==> src/rtl/proc_sequencer_if.sv <==
// Run-control bus between the 3BC sequencer and its surroundings
// (start handshake, instruction word, PC control, write gates, status).
interface proc_sequencer_if #(
    parameter int PC_W  = 10,
    parameter int CNT_W = 16
);
    logic             start;
    logic [PC_W-1:0]  start_addr;
    logic [8:0]       instruction;
    logic             pc_init;
    logic             pc_en;
    logic             reg_wr_gate;
    logic             mem_wr_gate;
    logic             busy;
    logic             done;
    logic [PC_W-1:0]  init_addr;
    logic [CNT_W-1:0] cycle_count;

    modport master (
        output start, start_addr, instruction,
        input  pc_init, pc_en, reg_wr_gate, mem_wr_gate, busy, done, init_addr, cycle_count
    );

    modport slave (
        input  start, start_addr, instruction,
        output pc_init, pc_en, reg_wr_gate, mem_wr_gate, busy, done, init_addr, cycle_count
    );
endinterface

==> src/rtl/proc_sequencer.sv <==
// Run-control FSM for the 3BC single-cycle processor: start/done handshake,
// PC start-address load, write gating, LDR stall insertion and cycle counting.
module proc_sequencer #(
    parameter int         PC_W    = 10,
    parameter int         CNT_W   = 16,
    parameter int         MEM_LAT = 1,
    parameter logic [3:0] LDR_OP  = 4'b1011
) (
    input logic             clk,
    input logic             rst_n,
    proc_sequencer_if.slave bus
);
    // state      | meaning
    // S_IDLE     | waiting for start after reset
    // S_INIT     | start held high; PC loads the start address
    // S_RUN      | one instruction per cycle
    // S_MEM_WAIT | LDR stall while data memory returns read data
    // S_DONE     | halt word reached; done held until next start
    typedef enum logic [2:0] {
        S_IDLE,
        S_INIT,
        S_RUN,
        S_MEM_WAIT,
        S_DONE
    } state_t;

    localparam logic [8:0]        HALT_WORD = 9'h1FF;
    localparam int                WAIT_W    = (MEM_LAT > 2) ? $clog2(MEM_LAT) : 1;
    localparam logic [WAIT_W-1:0] WAIT_INIT = WAIT_W'((MEM_LAT > 0) ? MEM_LAT - 1 : 0);

    state_t            state, state_nxt;
    logic [WAIT_W-1:0] wait_cnt, wait_cnt_nxt;
    logic [CNT_W-1:0]  cycle_count;
    logic [PC_W-1:0]   init_addr;
    logic              is_halt, is_ldr, cnt_inc;
    logic              pc_en, reg_wr_gate, mem_wr_gate;

    assign is_halt = (bus.instruction == HALT_WORD);
    assign is_ldr  = (bus.instruction[8:5] == LDR_OP);

    always_ff @(posedge clk or negedge rst_n) begin
        if (!rst_n) begin
            state    <= S_IDLE;
            wait_cnt <= '0;
        end else begin
            state    <= state_nxt;
            wait_cnt <= wait_cnt_nxt;
        end
    end

    always_comb begin
        state_nxt    = state;
        wait_cnt_nxt = wait_cnt;
        pc_en        = 1'b0;
        reg_wr_gate  = 1'b0;
        mem_wr_gate  = 1'b0;
        cnt_inc      = 1'b0;
        case (state)
            S_IDLE: begin
                if (bus.start) state_nxt = S_INIT;
            end
            S_INIT: begin
                if (!bus.start) state_nxt = S_RUN;
            end
            S_RUN: begin
                cnt_inc = !is_halt;
                // start aborts the program and wins over any decode
                if (bus.start) begin
                    state_nxt = S_INIT;
                end else if (is_halt) begin
                    state_nxt = S_DONE;
                end else if (is_ldr && (MEM_LAT > 0)) begin
                    wait_cnt_nxt = WAIT_INIT;
                    state_nxt    = S_MEM_WAIT;
                end else begin
                    pc_en       = 1'b1;
                    reg_wr_gate = 1'b1;
                    mem_wr_gate = 1'b1;
                end
            end
            S_MEM_WAIT: begin
                cnt_inc = 1'b1;
                if (bus.start) begin
                    state_nxt = S_INIT;
                end else if (wait_cnt != '0) begin
                    wait_cnt_nxt = wait_cnt - WAIT_W'(1);
                end else begin
                    // final LDR cycle: write back the loaded value, never store
                    pc_en       = 1'b1;
                    reg_wr_gate = 1'b1;
                    state_nxt   = S_RUN;
                end
            end
            S_DONE: begin
                if (bus.start) state_nxt = S_INIT;
            end
            default: state_nxt = S_IDLE;
        endcase
    end

    always_ff @(posedge clk or negedge rst_n) begin
        if (!rst_n) begin
            cycle_count <= '0;
            init_addr   <= '0;
        end else begin
            if (state == S_INIT) begin
                cycle_count <= '0;
                init_addr   <= bus.start_addr;
            end else if (cnt_inc && (cycle_count != '1)) begin
                cycle_count <= cycle_count + CNT_W'(1);
            end
        end
    end

    assign bus.pc_init     = (state == S_INIT);
    assign bus.busy        = (state == S_RUN) || (state == S_MEM_WAIT);
    assign bus.done        = (state == S_DONE);
    assign bus.pc_en       = pc_en;
    assign bus.reg_wr_gate = reg_wr_gate;
    assign bus.mem_wr_gate = mem_wr_gate;
    assign bus.init_addr   = init_addr;
    assign bus.cycle_count = cycle_count;
endmodule

==> src/flat_wrapper.sv <==
// flat-port wrapper written by rule: the top's interface ports become plain ports
module proc_sequencer_flat 
#(
    parameter int         PC_W    = 10,
    parameter int         CNT_W   = 16,
    parameter int         MEM_LAT = 1,
    parameter logic [3:0] LDR_OP  = 4'b1011
)
  (clk, rst_n, bus_start, bus_start_addr, bus_instruction, bus_pc_init, bus_pc_en, bus_reg_wr_gate, bus_mem_wr_gate, bus_busy, bus_done, bus_init_addr, bus_cycle_count);
  proc_sequencer_if #(.PC_W(PC_W), .CNT_W(CNT_W)) bus_i ();
  input logic clk;
  input logic rst_n;
  input wire logic [$bits(bus_i.start)-1:0] bus_start;
  input wire logic [$bits(bus_i.start_addr)-1:0] bus_start_addr;
  input wire logic [$bits(bus_i.instruction)-1:0] bus_instruction;
  output wire logic [$bits(bus_i.pc_init)-1:0] bus_pc_init;
  output wire logic [$bits(bus_i.pc_en)-1:0] bus_pc_en;
  output wire logic [$bits(bus_i.reg_wr_gate)-1:0] bus_reg_wr_gate;
  output wire logic [$bits(bus_i.mem_wr_gate)-1:0] bus_mem_wr_gate;
  output wire logic [$bits(bus_i.busy)-1:0] bus_busy;
  output wire logic [$bits(bus_i.done)-1:0] bus_done;
  output wire logic [$bits(bus_i.init_addr)-1:0] bus_init_addr;
  output wire logic [$bits(bus_i.cycle_count)-1:0] bus_cycle_count;
  assign bus_i.start = bus_start;
  assign bus_i.start_addr = bus_start_addr;
  assign bus_i.instruction = bus_instruction;
  assign bus_pc_init = bus_i.pc_init;
  assign bus_pc_en = bus_i.pc_en;
  assign bus_reg_wr_gate = bus_i.reg_wr_gate;
  assign bus_mem_wr_gate = bus_i.mem_wr_gate;
  assign bus_busy = bus_i.busy;
  assign bus_done = bus_i.done;
  assign bus_init_addr = bus_i.init_addr;
  assign bus_cycle_count = bus_i.cycle_count;
  proc_sequencer #(.PC_W(PC_W), .CNT_W(CNT_W), .MEM_LAT(MEM_LAT), .LDR_OP(LDR_OP)) u_core (.clk(clk), .rst_n(rst_n), .bus(bus_i));
endmodule
==> config.mk <==
export PLATFORM = asap7
export DESIGN_NAME = proc_sequencer_flat
export DESIGN_NICKNAME = d
export VERILOG_FILES = /design/src/rtl/proc_sequencer_if.sv /design/src/rtl/proc_sequencer.sv /design/src/flat_wrapper.sv
export SDC_FILE = /design/constraint.sdc
export NUM_CORES = 1
export LEC_CHECK = 0
export ABC_AREA = 1
export BUFFER_PORTS_ARGS = -buffer_cell BUFx2_ASAP7_75t_R
export CAP_MARGIN = 25
export CORE_AREA = 1 1 8.8 8.2
export CORNER = WC
export CTS_BUF_LIST = BUFx4_ASAP7_75t_R BUFx8_ASAP7_75t_R BUFx16f_ASAP7_75t_R
export CTS_CLUSTER_SIZE = 40
export DETAILED_ROUTE_END_ITERATION = 10
export DIE_AREA = 0 0 9.8 9.2
export PLACE_DENSITY_LB_ADDON = 0.2
export SETUP_SLACK_MARGIN = 20.0
export SLEW_MARGIN = 15
export SYNTH_ARGS = -nofsm -noshare
export SYNTH_HDL_FRONTEND = slang
export SYNTH_SLANG_ARGS = --single-unit
==> constraint.sdc <==
# times in ps, capacitances in fF
create_clock -name clk -period 550 [get_ports clk]
set_input_delay 82.5 -clock clk [delete_from_list [all_inputs] [get_ports clk]]
set_output_delay 82.5 -clock clk [all_outputs]
set_load 0.5 [all_outputs]
* Word-level counts from Yosys, hierarchy flattened
Index checks and enable logic that the tools add are counted.
Operators by class: reductions and logical operators 9, add/sub/neg operators 2, multiplexer cells 24, equal/unequal tests 15
Operator list (number):
- two-way mux 16 bit | 2
- two-way mux 3 bit | 7
- adder 16 x 1 -> 16 bit (second input constant) | 1
- inequality test 16 bit (second input constant) | 1
- case mux 3 bit (4 select lines) | 1
- two-way mux 1 bit | 11
- equality test 9 bit (second input constant) | 1
- inequality test 2 bit (second input constant) | 4
- equality test 3 x 2 -> 1 bit (second input constant) | 2
- case mux 1 bit (2 select lines) | 3
- AND reduction 5 bit | 1
- equality test 4 bit (second input constant) | 1
- inequality test 2 x 1 -> 1 bit (second input constant) | 2
- inequality test 4 x 2 -> 1 bit (second input constant) | 1
- AND reduction 4 bit | 1
- nonzero test 2 bit | 2
- equality test 3 x 1 -> 1 bit (second input constant) | 1
- equality test 3 bit (second input constant) | 1
- logical NOT 3 bit | 1
- inequality test 3 bit (second input constant) | 1
- OR reduction 2 bit | 1
- logical AND 1 bit | 1
- logical NOT 1 bit | 1
- logical OR 1 bit | 1
- subtractor 1 bit (second input constant) | 1
Word-level totals: register bits 30, logic and storage cells 54, bits of input ports 22

* Depth between registers and ports, before layout
Gate-level depths: netlist of run 1.
word-level depth 6, mapped depth 10, gate-level depth less buffers 9

* Least setup slack after synthesis of run 1
Ideal clock, no wire load.
kind reg2reg, start point reg u_core.cycle_count[0] (netlist: u_core.bus.cycle_count[0]), end point reg u_core.cycle_count[0] (netlist: u_core.bus.cycle_count[0]), required time 509.2 ps, setup time 40.8 ps, clock period less this slack 424.2 ps, buffers on the path 1, setup slack 125.8 ps, cell stages (with the launch flop) 8, arrival time 383.5 ps, cell sequence DFFASRHQNx1 > NOR2x2 > NAND2x2 > NOR3x2 > NAND3x2 > BUFx3 > NAND3x1 > OAI21x1
Between the ends: longest elaborated chain between the ends 3, elaborated cells on any way between the ends 6
RTL lines:
- from (decl) | line proc_sequencer.sv:33 | logic [CNT_W-1:0] cycle_count;
- from (signal assigned) | line proc_sequencer.sv:110 | cycle_count <= cycle_count + CNT_W'(1);
- adder 16 x 1 -> 16 bit / inequality test 16 bit (equally long branches) | line proc_sequencer.sv:110, proc_sequencer.sv:109
- two-way mux 16 bit / logical AND 1 bit (equally long branches) | line proc_sequencer.sv:109 | end else if (cnt_inc && (cycle_count != '1)) begin
- two-way mux 16 bit / nonzero test 2 bit (equally long branches)
Several ways; a longest one is shown, not always the timed one. The select of a mux whose other input is x is not followed. A chain may end at the register's enable or synchronous reset.

* Final worst setup path of run 1
start point reg u_core.state[2], end point out bus_reg_wr_gate
Between the ends: longest elaborated chain between the ends 2, elaborated cells on any way between the ends 3
RTL lines:
- from (decl) | line proc_sequencer.sv:31 | state_t state, state_nxt;
- from (signal assigned) | line proc_sequencer.sv:46 | state <= state_nxt;
- equality test 3 x 2 -> 1 bit | line proc_sequencer.sv:58 | case (state)
- case mux 1 bit (2 select lines) * | line proc_sequencer.sv:58
- to (decl) | line flat_wrapper.sv:18 | output wire logic [$bits(bus_i.reg_wr_gate)-1:0] bus_reg_wr_gate;
Every way passes the cells marked *; elsewhere a longest branch is shown, timed or not.

==> results of run 1 <==
## cell usage after synthesis, drive strengths merged
cell,count
NOR2,28
AND2,6
NAND3,15
OR3,1
AND3,4
BUF,7
OA21,2
XOR2,8
NAND2,25
OAI21,16
AO21,18
TIEHI,1
INV,40
AOI21,7
NOR3,3
DFFASRHQN,29
## sequential cells by signal, summed over array words and instances, names as in the netlist
register	count
u_core.bus.cycle_count	16
u_core.bus.init_addr	10
u_core.state	3
## routing by layer
layer	vias to the layer above	GRT usage (%)	share of wire [%]
M3	100	12.91	46
M4	31	3.829	9.8
M1	791	-	-
M2	1014	14.90	39
M7	-	0	0
M5	0	2.700	4.8
M6	0	0	0
## worst register-to-register path, stage by stage (launching register included)
cell and delay [ps]:
DFFASRHQNx1 127, NOR2x2 45, NAND2x2 53, NOR3x2 43, NAND3x2 59, AOI21x1 51, INVx3 56, OAI21x1 25
## final timing paths
kind	to	cells past startpoint	slack, ps
worst max-delay path	bus_reg_wr_gate	8	31
worst min-delay path	u_core.bus.init_addr[4]	2	32
worst max register to register	u_core.bus.cycle_count[10]	7	83
worst min register to register	u_core.bus.cycle_count[9]	1	89
max in group asynchronous	u_core.bus.init_addr[0]	1	469
min in group asynchronous	u_core.bus.cycle_count[5]	1	38
## through the flow
stage | hold slack [ps] | utilization (%) | total power, W | setup WS [ps] | cell area, sq um
after global routing | 27.50 | 65.71 | 0.0002185 | 17.74 | 35.62
after detailed placement | 90.10 | 63.72 | 0.0001728 | 84.73 | 34.54
after CTS | 30.11 | 65.28 | 0.0002093 | 24.37 | 35.39
after global placement | 89.70 | 63.72 | 0.0001712 | 95.09 | 34.54
after floorplan | 54.25 | - | 0.0001555 | 125.8 | 29.64
final | 31.64 | 65.71 | 0.0002091 | 31.27 | 35.62
## kinds of logic after synthesis
family / Yosys count / share of synthesized area [%]
AND/OR/NAND/NOR: 82 / 31.81
buffers and inverters: 47 / 9.133
AO/OA/AOI/OAI: 43 / 15.70
flip-flops: 29 / 38.69
XOR/XNOR: 8 / 4.515
other: 1 / 0.1539
## final cells by class
| type | count | area share [%] |
|---|---|---|
| sequential | 29 | 30.86 |
| clock inverter | 2 | 0.4503 |
| multi-input combinational | 133 | 41.51 |
| inverter | 40 | 5.280 |
| timing repair buffer | 59 | 12.16 |
| tap | 52 | 4.257 |
| clock buffer | 6 | 1.924 |
| tie | 29 | 3.561 |
## timing repair
item	CTS	global route
setup buffers	0	3
endpoints found under the hold margin	0	0
gates resized for setup	0	1
hold buffers	0	0
setup endpoints to repair	0	2
## power groups by stage
stage          registers, W   logic, W  clock network (W)
3_3_place_gp      0.0000680   0.000103                  0
3_5_place_dp      0.0000679   0.000105                  0
4_1_cts           0.0000673   0.000105          0.0000371
5_1_grt           0.0000679   0.000112          0.0000388
2_1_floorplan     0.0000668  0.0000887                  0
6_report          0.0000672   0.000105          0.0000366
==> results_dict.tcl, run 1 <==
set metrics [dict create \
    multi_input_gate_area_in_the_final_layout_sq_um 14.78 \
    cell_area_after_synthesis_sq_um 28.42 \
    run_status "complete, no violations" \
    ir_worst_vdd_uv 2068 \
    area_growth_syn_to_layout_pct 25.35 \
    path_common_cell "INVx2" \
    buffer_ports.inserted 53 \
    dp.cells 339 \
    cpLargestDelayFamily "flip-flops" \
    routabilityCongestion 0.5389 \
    switchingPower_w 0.00008890 \
    path_clk_slew_ps 31 \
    timing.max_slew.rel_slack_pct 39.23 \
    synthesis.area_per_instance_sq_um 0.1353 \
    cts_root_buf "BUFx4" \
    crit_slowest_cell "DFFASRHQNx1" \
    cts_max_path_buffers 2 \
    synthTopCellsByArea "DFFASRHQNx1 (39%), NOR2x1 (8.0%), NAND3x1 (7.9%)" \
    boundaryPins 54 \
    area.sequential_sq_um 10.99 \
    grt.total_usage_pct 6.972 \
    detail_route.iter0.violations 31 \
    layout.cells.most_common_list "BUFx2 (57), INVx1 (32), DFFASRHQNx1 (29), TIEHIx1 (29), NOR2x1 (26)" \
    cts_num_sinks 29 \
    globalRouteOverflowTotal 0 \
    die_y_um 9.200 \
    critical_path.endpoint_type "output port" \
    power.density_cell_area_nw_per_um2 5869 \
    antenna-diode-count 0 \
    first_pass_grt_wire_length_um 820 \
    hp-class "input port to flop" \
    power_switching_share_pct 42.52 \
    r2r_start "u_core.bus.cycle_count[0]" \
    num-nets-final 319 \
    ys.warnings.count 1 \
    tightestPinTransition_ps 194.5 \
    cp_cell_sequence "INVx2 -> NOR2x2 -> NAND2x2 -> AOI21x1 -> NAND3x1 -> INVx2 -> AO21x1 -> BUFx2" \
    drt_drc_violations_left 0 \
    synthesis.instances 210 \
    area_leader_netlist "DFFASRHQNx1" \
    die_w_um 9.800 \
    arrival_ps 436 \
    timing.critical_path.slowest_cell_delay_ps 113 \
    clkLatencyLatePin_ps 77 \
    fmax_mhz 1928 \
    layout_min_cycle_time_ps 518.7 \
    cts_inserted_buffers 5 \
    final_min_period_over_clock_period_pct 94.31 \
    core_region_area_sq_um 54.21 \
    fillers 322 \
    tritoncts "done" \
    timing.final.max_slew_violations 0 \
    worstSetupStartpoint "u_core.state[2]" \
    drt-total-wl_um 482 \
    h-tree-depth 2 \
    m4_length_um 47 \
    rsz_0062_raised_after_global_routing "true" \
    critPathLaunchType "flop" \
    yosysUniqueCellTypes 24 \
    grt_max_degree 30 \
    setup_cp_type "flop to output port" \
    wirelength_m2_um 187 \
    post-dp-hpwl_um 392.4 \
    ys_seq_area_share_pct 38.69 \
    p_int_w 0.0001198 \
    drive_gt1_share_pct 32.89 \
    die_area_sq_um 90.16 \
    ys_seq_elements 29 \
    area_share_of_the_largest_cell_type_after_synthesis_pct 38.69 \
    comb_power_share_pct 50.3 \
    final-setup-viol-count 0 \
    power.share.sequential_pct 32.2 \
    vias 1936 \
    vias_in_the_first_global_route 1893 \
    timing.critical_path.fanout_max 3 \
    hold_violations 0 \
    timing.critical_path.required_ps 468 \
    total_negative_slack_ps 0 \
    final_common_cell "BUFx2" \
    power_leakage_nw 371.3 \
    route.detailed.vias_per_inst 5.531 \
    floorplan.rows 26 \
    timing.critical_path.buf_inv 3 \
    clock_skew_ps 4.396 \
    avgRoutedWirePerCell_um 1.377 \
    route.m3.wl_um 223 \
    drt_pass1_iterations 2 \
    pwr-share-clk_pct 17.5 \
    min_from "bus_start_addr[4]" \
    stdcell_count 350 \
    route.antenna.remaining_nets 0 \
    start_util_pct 52.42 \
    max_cap_violations 0 \
]
No activity file was read; power rests on OpenSTA's default activity.
==> run 2, diff against run 1 <==
--- a/config.mk
+++ b/config.mk
@@ -8,12 +8,11 @@
 export ABC_AREA = 1
 export BUFFER_PORTS_ARGS = -buffer_cell BUFx2_ASAP7_75t_R
 export CAP_MARGIN = 25
-export CORE_AREA = 1 1 8.8 8.2
+export CORE_AREA = 1 1 9.1 8.5
 export CORNER = WC
-export CTS_BUF_LIST = BUFx4_ASAP7_75t_R BUFx8_ASAP7_75t_R BUFx16f_ASAP7_75t_R
 export CTS_CLUSTER_SIZE = 40
 export DETAILED_ROUTE_END_ITERATION = 10
-export DIE_AREA = 0 0 9.8 9.2
+export DIE_AREA = 0 0 10.1 9.5
 export PLACE_DENSITY_LB_ADDON = 0.2
 export SETUP_SLACK_MARGIN = 20.0
 export SLEW_MARGIN = 15
==> run 2 against run 1 <==
Effect of this change:
- via count grew 1.3%
- critical path depth is the same
- combinational power is essentially flat
- design area grew 0.70%
- worst setup slack gained 1.6 ps
- non-clock buffer count grew 4
- die area grew 6.4%
- routed wire length grew 3.3%
- cell count grew 1.7%
- sequential power is essentially flat
- clock power shrank 15%
- critical path type unchanged
- largest power group unchanged
==> results_dict.tcl, run 2 (synthesis gave the netlist of run 1 again) <==
set metrics [dict create \
    timing.max_slew.rel_slack_pct 38.38 \
    antenna-diode-count 0 \
    final_min_period_over_clock_period_pct 94.01 \
    tritoncts "done" \
    start_util_pct 48.45 \
    area_growth_syn_to_layout_pct 26.22 \
    clkLatencyLatePin_ps 75 \
    rsz_0062_raised_after_global_routing "true" \
    wirelength_m2_um 193 \
    vias_in_the_first_global_route 1967 \
    route.antenna.remaining_nets 0 \
    avgRoutedWirePerCell_um 1.399 \
    hold_violations 0 \
    dp.cells 341 \
    timing.critical_path.required_ps 468 \
    num-nets-final 323 \
    cts_root_buf "BUFx2" \
    post-dp-hpwl_um 398 \
    setup_cp_type "flop to output port" \
    routabilityCongestion 0.5486 \
    first_pass_grt_wire_length_um 836 \
    drive_gt1_share_pct 33.77 \
    detailedPlace.worstSlack_ps 89.31 \
    grt_max_degree 30 \
    detail_route.iter0.violations 39 \
    total_negative_slack_ps 0 \
    finalCoreUtilization_pct 61.15 \
    critPathLaunchType "flop" \
    top_regs "u_core.bus.cycle_count x16, u_core.bus.init_addr x10, u_core.state x3" \
    power_leakage_nw 376.9 \
    max_cap_violations 0 \
    layout.cells.most_common_list "BUFx2 (65), INVx1 (32), DFFASRHQNx1 (29), TIEHIx1 (29), NOR2x1 (26)" \
    timing.final.max_slew_violations 0 \
    run_status "complete, no violations" \
    buffer_ports.inserted 53 \
    cts_inserted_buffers 5 \
    final-setup-viol-count 0 \
    arrival_ps 435 \
    drt_pass1_iterations 4 \
    fmax_mhz 1934 \
    grt.total_usage_pct 6.892 \
    final_common_cell "BUFx2" \
    drt-total-wl_um 498 \
    core_region_area_sq_um 58.66 \
    globalRouteOverflowTotal 0 \
    die_area_sq_um 95.95 \
    route.m3.wl_um 236 \
    m4_length_um 46 \
    die_w_um 10.10 \
    hp-class "input port to flop" \
    stdcell_count 356 \
    largest_register_ffs 16 \
    boundaryPins 54 \
    path_clk_slew_ps 45 \
    worst_slack_ps 32.92 \
    hold-worst-slack_ps 31.01 \
    drt_drc_violations_left 0 \
    ir_worst_vdd_uv 1828 \
    die_y_um 9.500 \
    tightestPinTransition_ps 197.2 \
    route.detailed.vias_per_inst 5.508 \
    clock_skew_ps 7.291 \
    power.density_cell_area_nw_per_um2 5713 \
    cts_max_path_buffers 2 \
    timing.critical_path.fanout_max 3 \
    top_register "u_core.bus.cycle_count" \
    layout_min_cycle_time_ps 517.1 \
    h-tree-depth 2 \
    floorplan.rows 27 \
    critical_path.endpoint_type "output port" \
    cts_num_sinks 29 \
    vias 1961 \
]
## run 2: routing by layer
metal	vias up	track usage (%)	part of all wire, %
M3	99	12.71	47
M1	798	-	-
M7	-	0	0
M6	0	0	0
M4	30	3.742	9.2
M2	1034	14.86	39
M5	0	2.614	4.2
## run 2: report_power, final
part	total, W	switching [W]	internal (W)
combinational	0.000107	0.0000593	0.0000471
sequential	0.0000672	0.0000121	0.0000550
clock	0.0000310	0.0000171	0.0000140
total	0.000205	0.0000885	0.000116
## run 2: final timing paths
path	startpoint	to	slack, ps	cells past startpoint
setup / recovery	u_core.state[2]	bus_pc_en	33	8
hold / removal	bus_start_addr[1]	u_core.bus.init_addr[1]	31	2
setup reg to reg	u_core.bus.cycle_count[0]	u_core.bus.cycle_count[11]	86	7
hold reg to reg	u_core.bus.cycle_count[9]	u_core.bus.cycle_count[9]	88	1
max in group asynchronous	rst_n	u_core.bus.cycle_count[1]	464	1
min in group asynchronous	rst_n	u_core.bus.cycle_count[7]	35	1
## run 2: critical path, cell delays in order (launching register included)
cell         delay, ps
DFFASRHQNx1        113
INVx2               28
NOR2x2              26
NAND2x2             33
AOI21x1             30
NAND3x1             41
INVx2               20
AO21x1              39
BUFx3               29
## run 2: area by class of cell
type | count | area (sq um)
Fill cell | 363 | 22.79
Clock buffer | 7 | 0.6124
Timing Repair Buffer | 63 | 4.680
Tap cell | 54 | 1.575
Tie cell | 29 | 1.268
Inverter | 40 | 1.881
Clock inverter | 1 | 0.07290
Multi-Input combinational cell | 133 | 14.78
Sequential cell | 29 | 10.99
## run 2: timing repair
item	4_1_cts	5_1_grt
setup buffers	0	7
endpoints found under the setup margin	0	2
gates resized for setup	0	3
hold buffers	0	0
## run 2: per-stage QoR
| stage | power [W] | cell area (sq um) |
|---|---|---|
| finish | 0.0002049 | 35.87 |
| global placement | 0.0001721 | 34.63 |
| CTS | 0.0002039 | 35.31 |
| global route | 0.0002155 | 35.87 |
| floorplan | 0.0001555 | 29.64 |
| detailed placement | 0.0001732 | 34.63 |
==> run 3, diff against run 2 <==
--- a/config.mk
+++ b/config.mk
@@ -5,14 +5,13 @@
 export SDC_FILE = /design/constraint.sdc
 export NUM_CORES = 1
 export LEC_CHECK = 0
-export ABC_AREA = 1
 export BUFFER_PORTS_ARGS = -buffer_cell BUFx2_ASAP7_75t_R
 export CAP_MARGIN = 25
-export CORE_AREA = 1 1 9.1 8.5
+export CORE_AREA = 1 1 8.7 8.1
 export CORNER = WC
 export CTS_CLUSTER_SIZE = 40
 export DETAILED_ROUTE_END_ITERATION = 10
-export DIE_AREA = 0 0 10.1 9.5
+export DIE_AREA = 0 0 9.7 9.1
 export PLACE_DENSITY_LB_ADDON = 0.2
 export SETUP_SLACK_MARGIN = 20.0
 export SLEW_MARGIN = 15
==> run 3 against run 2 <==
Effect of this change:
- non-clock buffer count fell by 4
- worst setup slack improved by 0.28 ps
- maximum frequency barely moved
- via count rose by 1.9%
- global-route usage rose by 0.53 points
- design area fell by 10%
- register-to-register slack got worse by 52 ps
- sequential share of layout area rose by 3.5 points
- sequential cell count did not move
- core utilization fell by 1.4 points
- sequential power fell by 32%
- synthesized cell count fell by 10%
- critical path type is now flop to flop
- largest power group is now sequential cells
- highest routed layer unchanged
==> results_dict.tcl, run 3 <==
set metrics [dict create \
    die_y_um 9.100 \
    grt_max_degree 30 \
    run_status "complete, no violations" \
    hold_violations 0 \
    synthesis.instances 189 \
    layout.cells.most_common_list "BUFx2 (65), INVx1 (36), DFFASRHQNx1 (29), TIEHIx1 (29), AND2x2 (17)" \
    p_int_w 0.00007343 \
    critPathLaunchType "flop" \
    detail_route.iter0.violations 62 \
    cts_root_buf "BUFx2" \
    switchingPower_w 0.00003666 \
    critical_path.endpoint_type "flop" \
    async_flop_share_pct 100.0 \
    boundaryPins 54 \
    ys.warnings.count 1 \
    h-tree-depth 2 \
    area_leader_netlist "DFFASRHQNx1" \
    buffer_ports.inserted 53 \
    route.antenna.remaining_nets 0 \
    num-nets-final 294 \
    synthTopCellsByArea "DFFASRHQNx1 (43%), INVx1 (6.4%), AND2x2 (5.8%)" \
    top_register "u_core.bus.cycle_count" \
    rsz_0062_raised_after_global_routing "false" \
    globalRoute.busiestLayer "M2" \
    arrival_ps 564 \
    total_negative_slack_ps 0 \
    reg2reg_depth 5 \
    fmax_mhz 1935 \
    groute.layer.m4.usage_pct 3.857 \
    clock_skew_ps 6.210 \
    routabilityCongestion 0.5562 \
    cell_area_after_synthesis_sq_um 25.43 \
    tritoncts "done" \
    post-cts-setup-buffer-count 0 \
    cts_max_path_buffers 2 \
    pwr-share-clk_pct 27.4 \
    tightestPinTransition_ps 199.8 \
    final-setup-viol-count 0 \
    wirelength_m2_um 205 \
    final_common_cell "BUFx2" \
    m4_length_um 54 \
    timing.critical_path.fanout_max 14 \
    fillers 330 \
    ir_worst_vdd_uv 812.5 \
    route.m3.wl_um 228 \
    setup_cp_type "flop to flop" \
    die_area_sq_um 88.27 \
    area_growth_syn_to_layout_pct 26.43 \
    power.share.sequential_pct 41.4 \
    layout_min_cycle_time_ps 516.8 \
    power_leakage_nw 337.0 \
    ys_seq_area_share_pct 43.23 \
    synthesis.area_per_instance_sq_um 0.1345 \
    start_util_pct 47.24 \
    comb_power_share_pct 31.2 \
    power_switching_share_pct 33.20 \
    core_region_area_sq_um 53.83 \
    final_min_period_over_clock_period_pct 93.96 \
    post-dp-hpwl_um 392.5 \
    drt-total-wl_um 517 \
    antenna-diode-count 0 \
    globalRoutem2Util_pct 16.49 \
    route.detailed.vias_per_inst 6.148 \
    largest_register_ffs 16 \
    max_cap_violations 0 \
    floorplan.rows 26 \
    power.density_cell_area_nw_per_um2 3435 \
    die_w_um 9.700 \
    hp-class "input port to async pin" \
    timing.critical_path.required_ps 597 \
    grt_use_m3_pct 13.36 \
    r2r_start "u_core.bus.cycle_count[10]" \
    top_regs "u_core.bus.cycle_count x16, u_core.bus.init_addr x10, u_core.state x3" \
    drt_drc_violations_left 0 \
    worstSetupStartpoint "u_core.bus.cycle_count[10]" \
    synthTopCellsByCount "INVx1 (37), DFFASRHQNx1 (29), AND2x2 (17)" \
    drt_pass1_iterations 3 \
    path_clk_slew_ps 42 \
    vias_in_the_first_global_route 1839 \
    yosys.cell_count.top_type "INVx1" \
    globalRouteOverflowTotal 0 \
    worst_slack_ps 33.20 \
    detailedPlace.worstSlack_ps 41.63 \
    drive_gt1_share_pct 41.03 \
    yosysUniqueCellTypes 32 \
    yosys_most_used_dff "DFFASRHQNx1" \
    timing.final.max_slew_violations 0 \
    area_share_of_the_largest_cell_type_after_synthesis_pct 43.23 \
    postLayoutCellArea_sq_um 32.15 \
    detailed_place.area_sq_um 31.43 \
    clkLatencyLatePin_ps 73 \
    vias 1998 \
    cts_inserted_buffers 5 \
    timing.max_slew.rel_slack_pct 37.56 \
    avgRoutedWirePerCell_um 1.591 \
    grt.total_usage_pct 7.421 \
    cts_num_sinks 29 \
    ys_seq_elements 29 \
    first_pass_grt_wire_length_um 833 \
]
-- run 3: cell types whose count changed after synthesis, moves of 6 or more --
cell     delta
OR3x1       +6
OAI21x1    -14
AND2x2     +11
NAND3x1    -14
AO221x1     +6
NOR2x1     -21
INVx2       -6
NAND2x1    -18
AND3x1      +8
XOR2x2      -8
-- run 3: layout make-up --
class,count,area [sq um],area share (%)
Inverter,37,1.633,5.079
Sequential cell,29,10.99,34.19
Clock inverter,1,0.07290,0.2268
Multi-Input combinational cell,111,11.75,36.55
Clock buffer,7,0.6124,1.905
Tie cell,29,1.268,3.946
Timing Repair Buffer,59,4.301,13.38
Tap cell,52,1.516,4.717
-- run 3: through the flow --
step                      total power [W]  utilization, %  cells  hold slack, ps
after floorplan                0.00006912               -    217           54.25
after global placement         0.00008108           58.40    317           102.0
after detailed placement       0.00008121           58.40    317           102.1
after CTS                       0.0001111           59.70    325           38.77
after global routing            0.0001150           59.72    325           36.34
final                           0.0001104           59.72    325           37.51
-- run 3: repair_timing --
action,CTS,global route
hold endpoints to repair,0,0
hold buffers,0,0
resized for setup,1,1
endpoints found under the setup margin,1,1
pin swaps,0,0
-- run 3: power groups by stage --
stage          clock (W)  sequential, W  combinational (W)
2_1_floorplan          0      0.0000462          0.0000229
3_3_place_gp           0      0.0000467          0.0000344
3_5_place_dp           0      0.0000468          0.0000344
4_1_cts        0.0000308      0.0000458          0.0000346
5_1_grt        0.0000323      0.0000460          0.0000367
6_report       0.0000303      0.0000457          0.0000344
-- run 3: logic make-up after synthesis --
group	after synthesis	share of synthesized area [%]
AOI/OAI and AO/OA	43	20.13
buffers and inverters	48	10.44
other	1	0.1720
and+or+nand+nor	68	26.03
DFF	29	43.23
-- run 3: worst paths after layout --
kind	to	slack (ps)
worst max-delay path	u_core.bus.cycle_count[8]	33
worst min-delay path	u_core.bus.cycle_count[3]	38
worst max register to register	u_core.bus.cycle_count[8]	33
worst min register to register	u_core.bus.init_addr[2]	102
max in group asynchronous	u_core.state[0]	463
min in group clk	u_core.state[2]	51
-- run 3: worst max-delay path, stage by stage (launching register included) --
cell         delay (ps)
DFFASRHQNx1         112
OR5x2                97
OR3x1                57
OR5x2               126
NAND2x1              46
OA211x2              51
-- run 3: metal layers --
metal / vias to the layer above / part of all wire, %
M1: 781 / -
M2: 1058 / 40
M3: 125 / 44
M4: 34 / 10
M5: 0 / 5.4
M6: 0 / 0
M7: - / 0
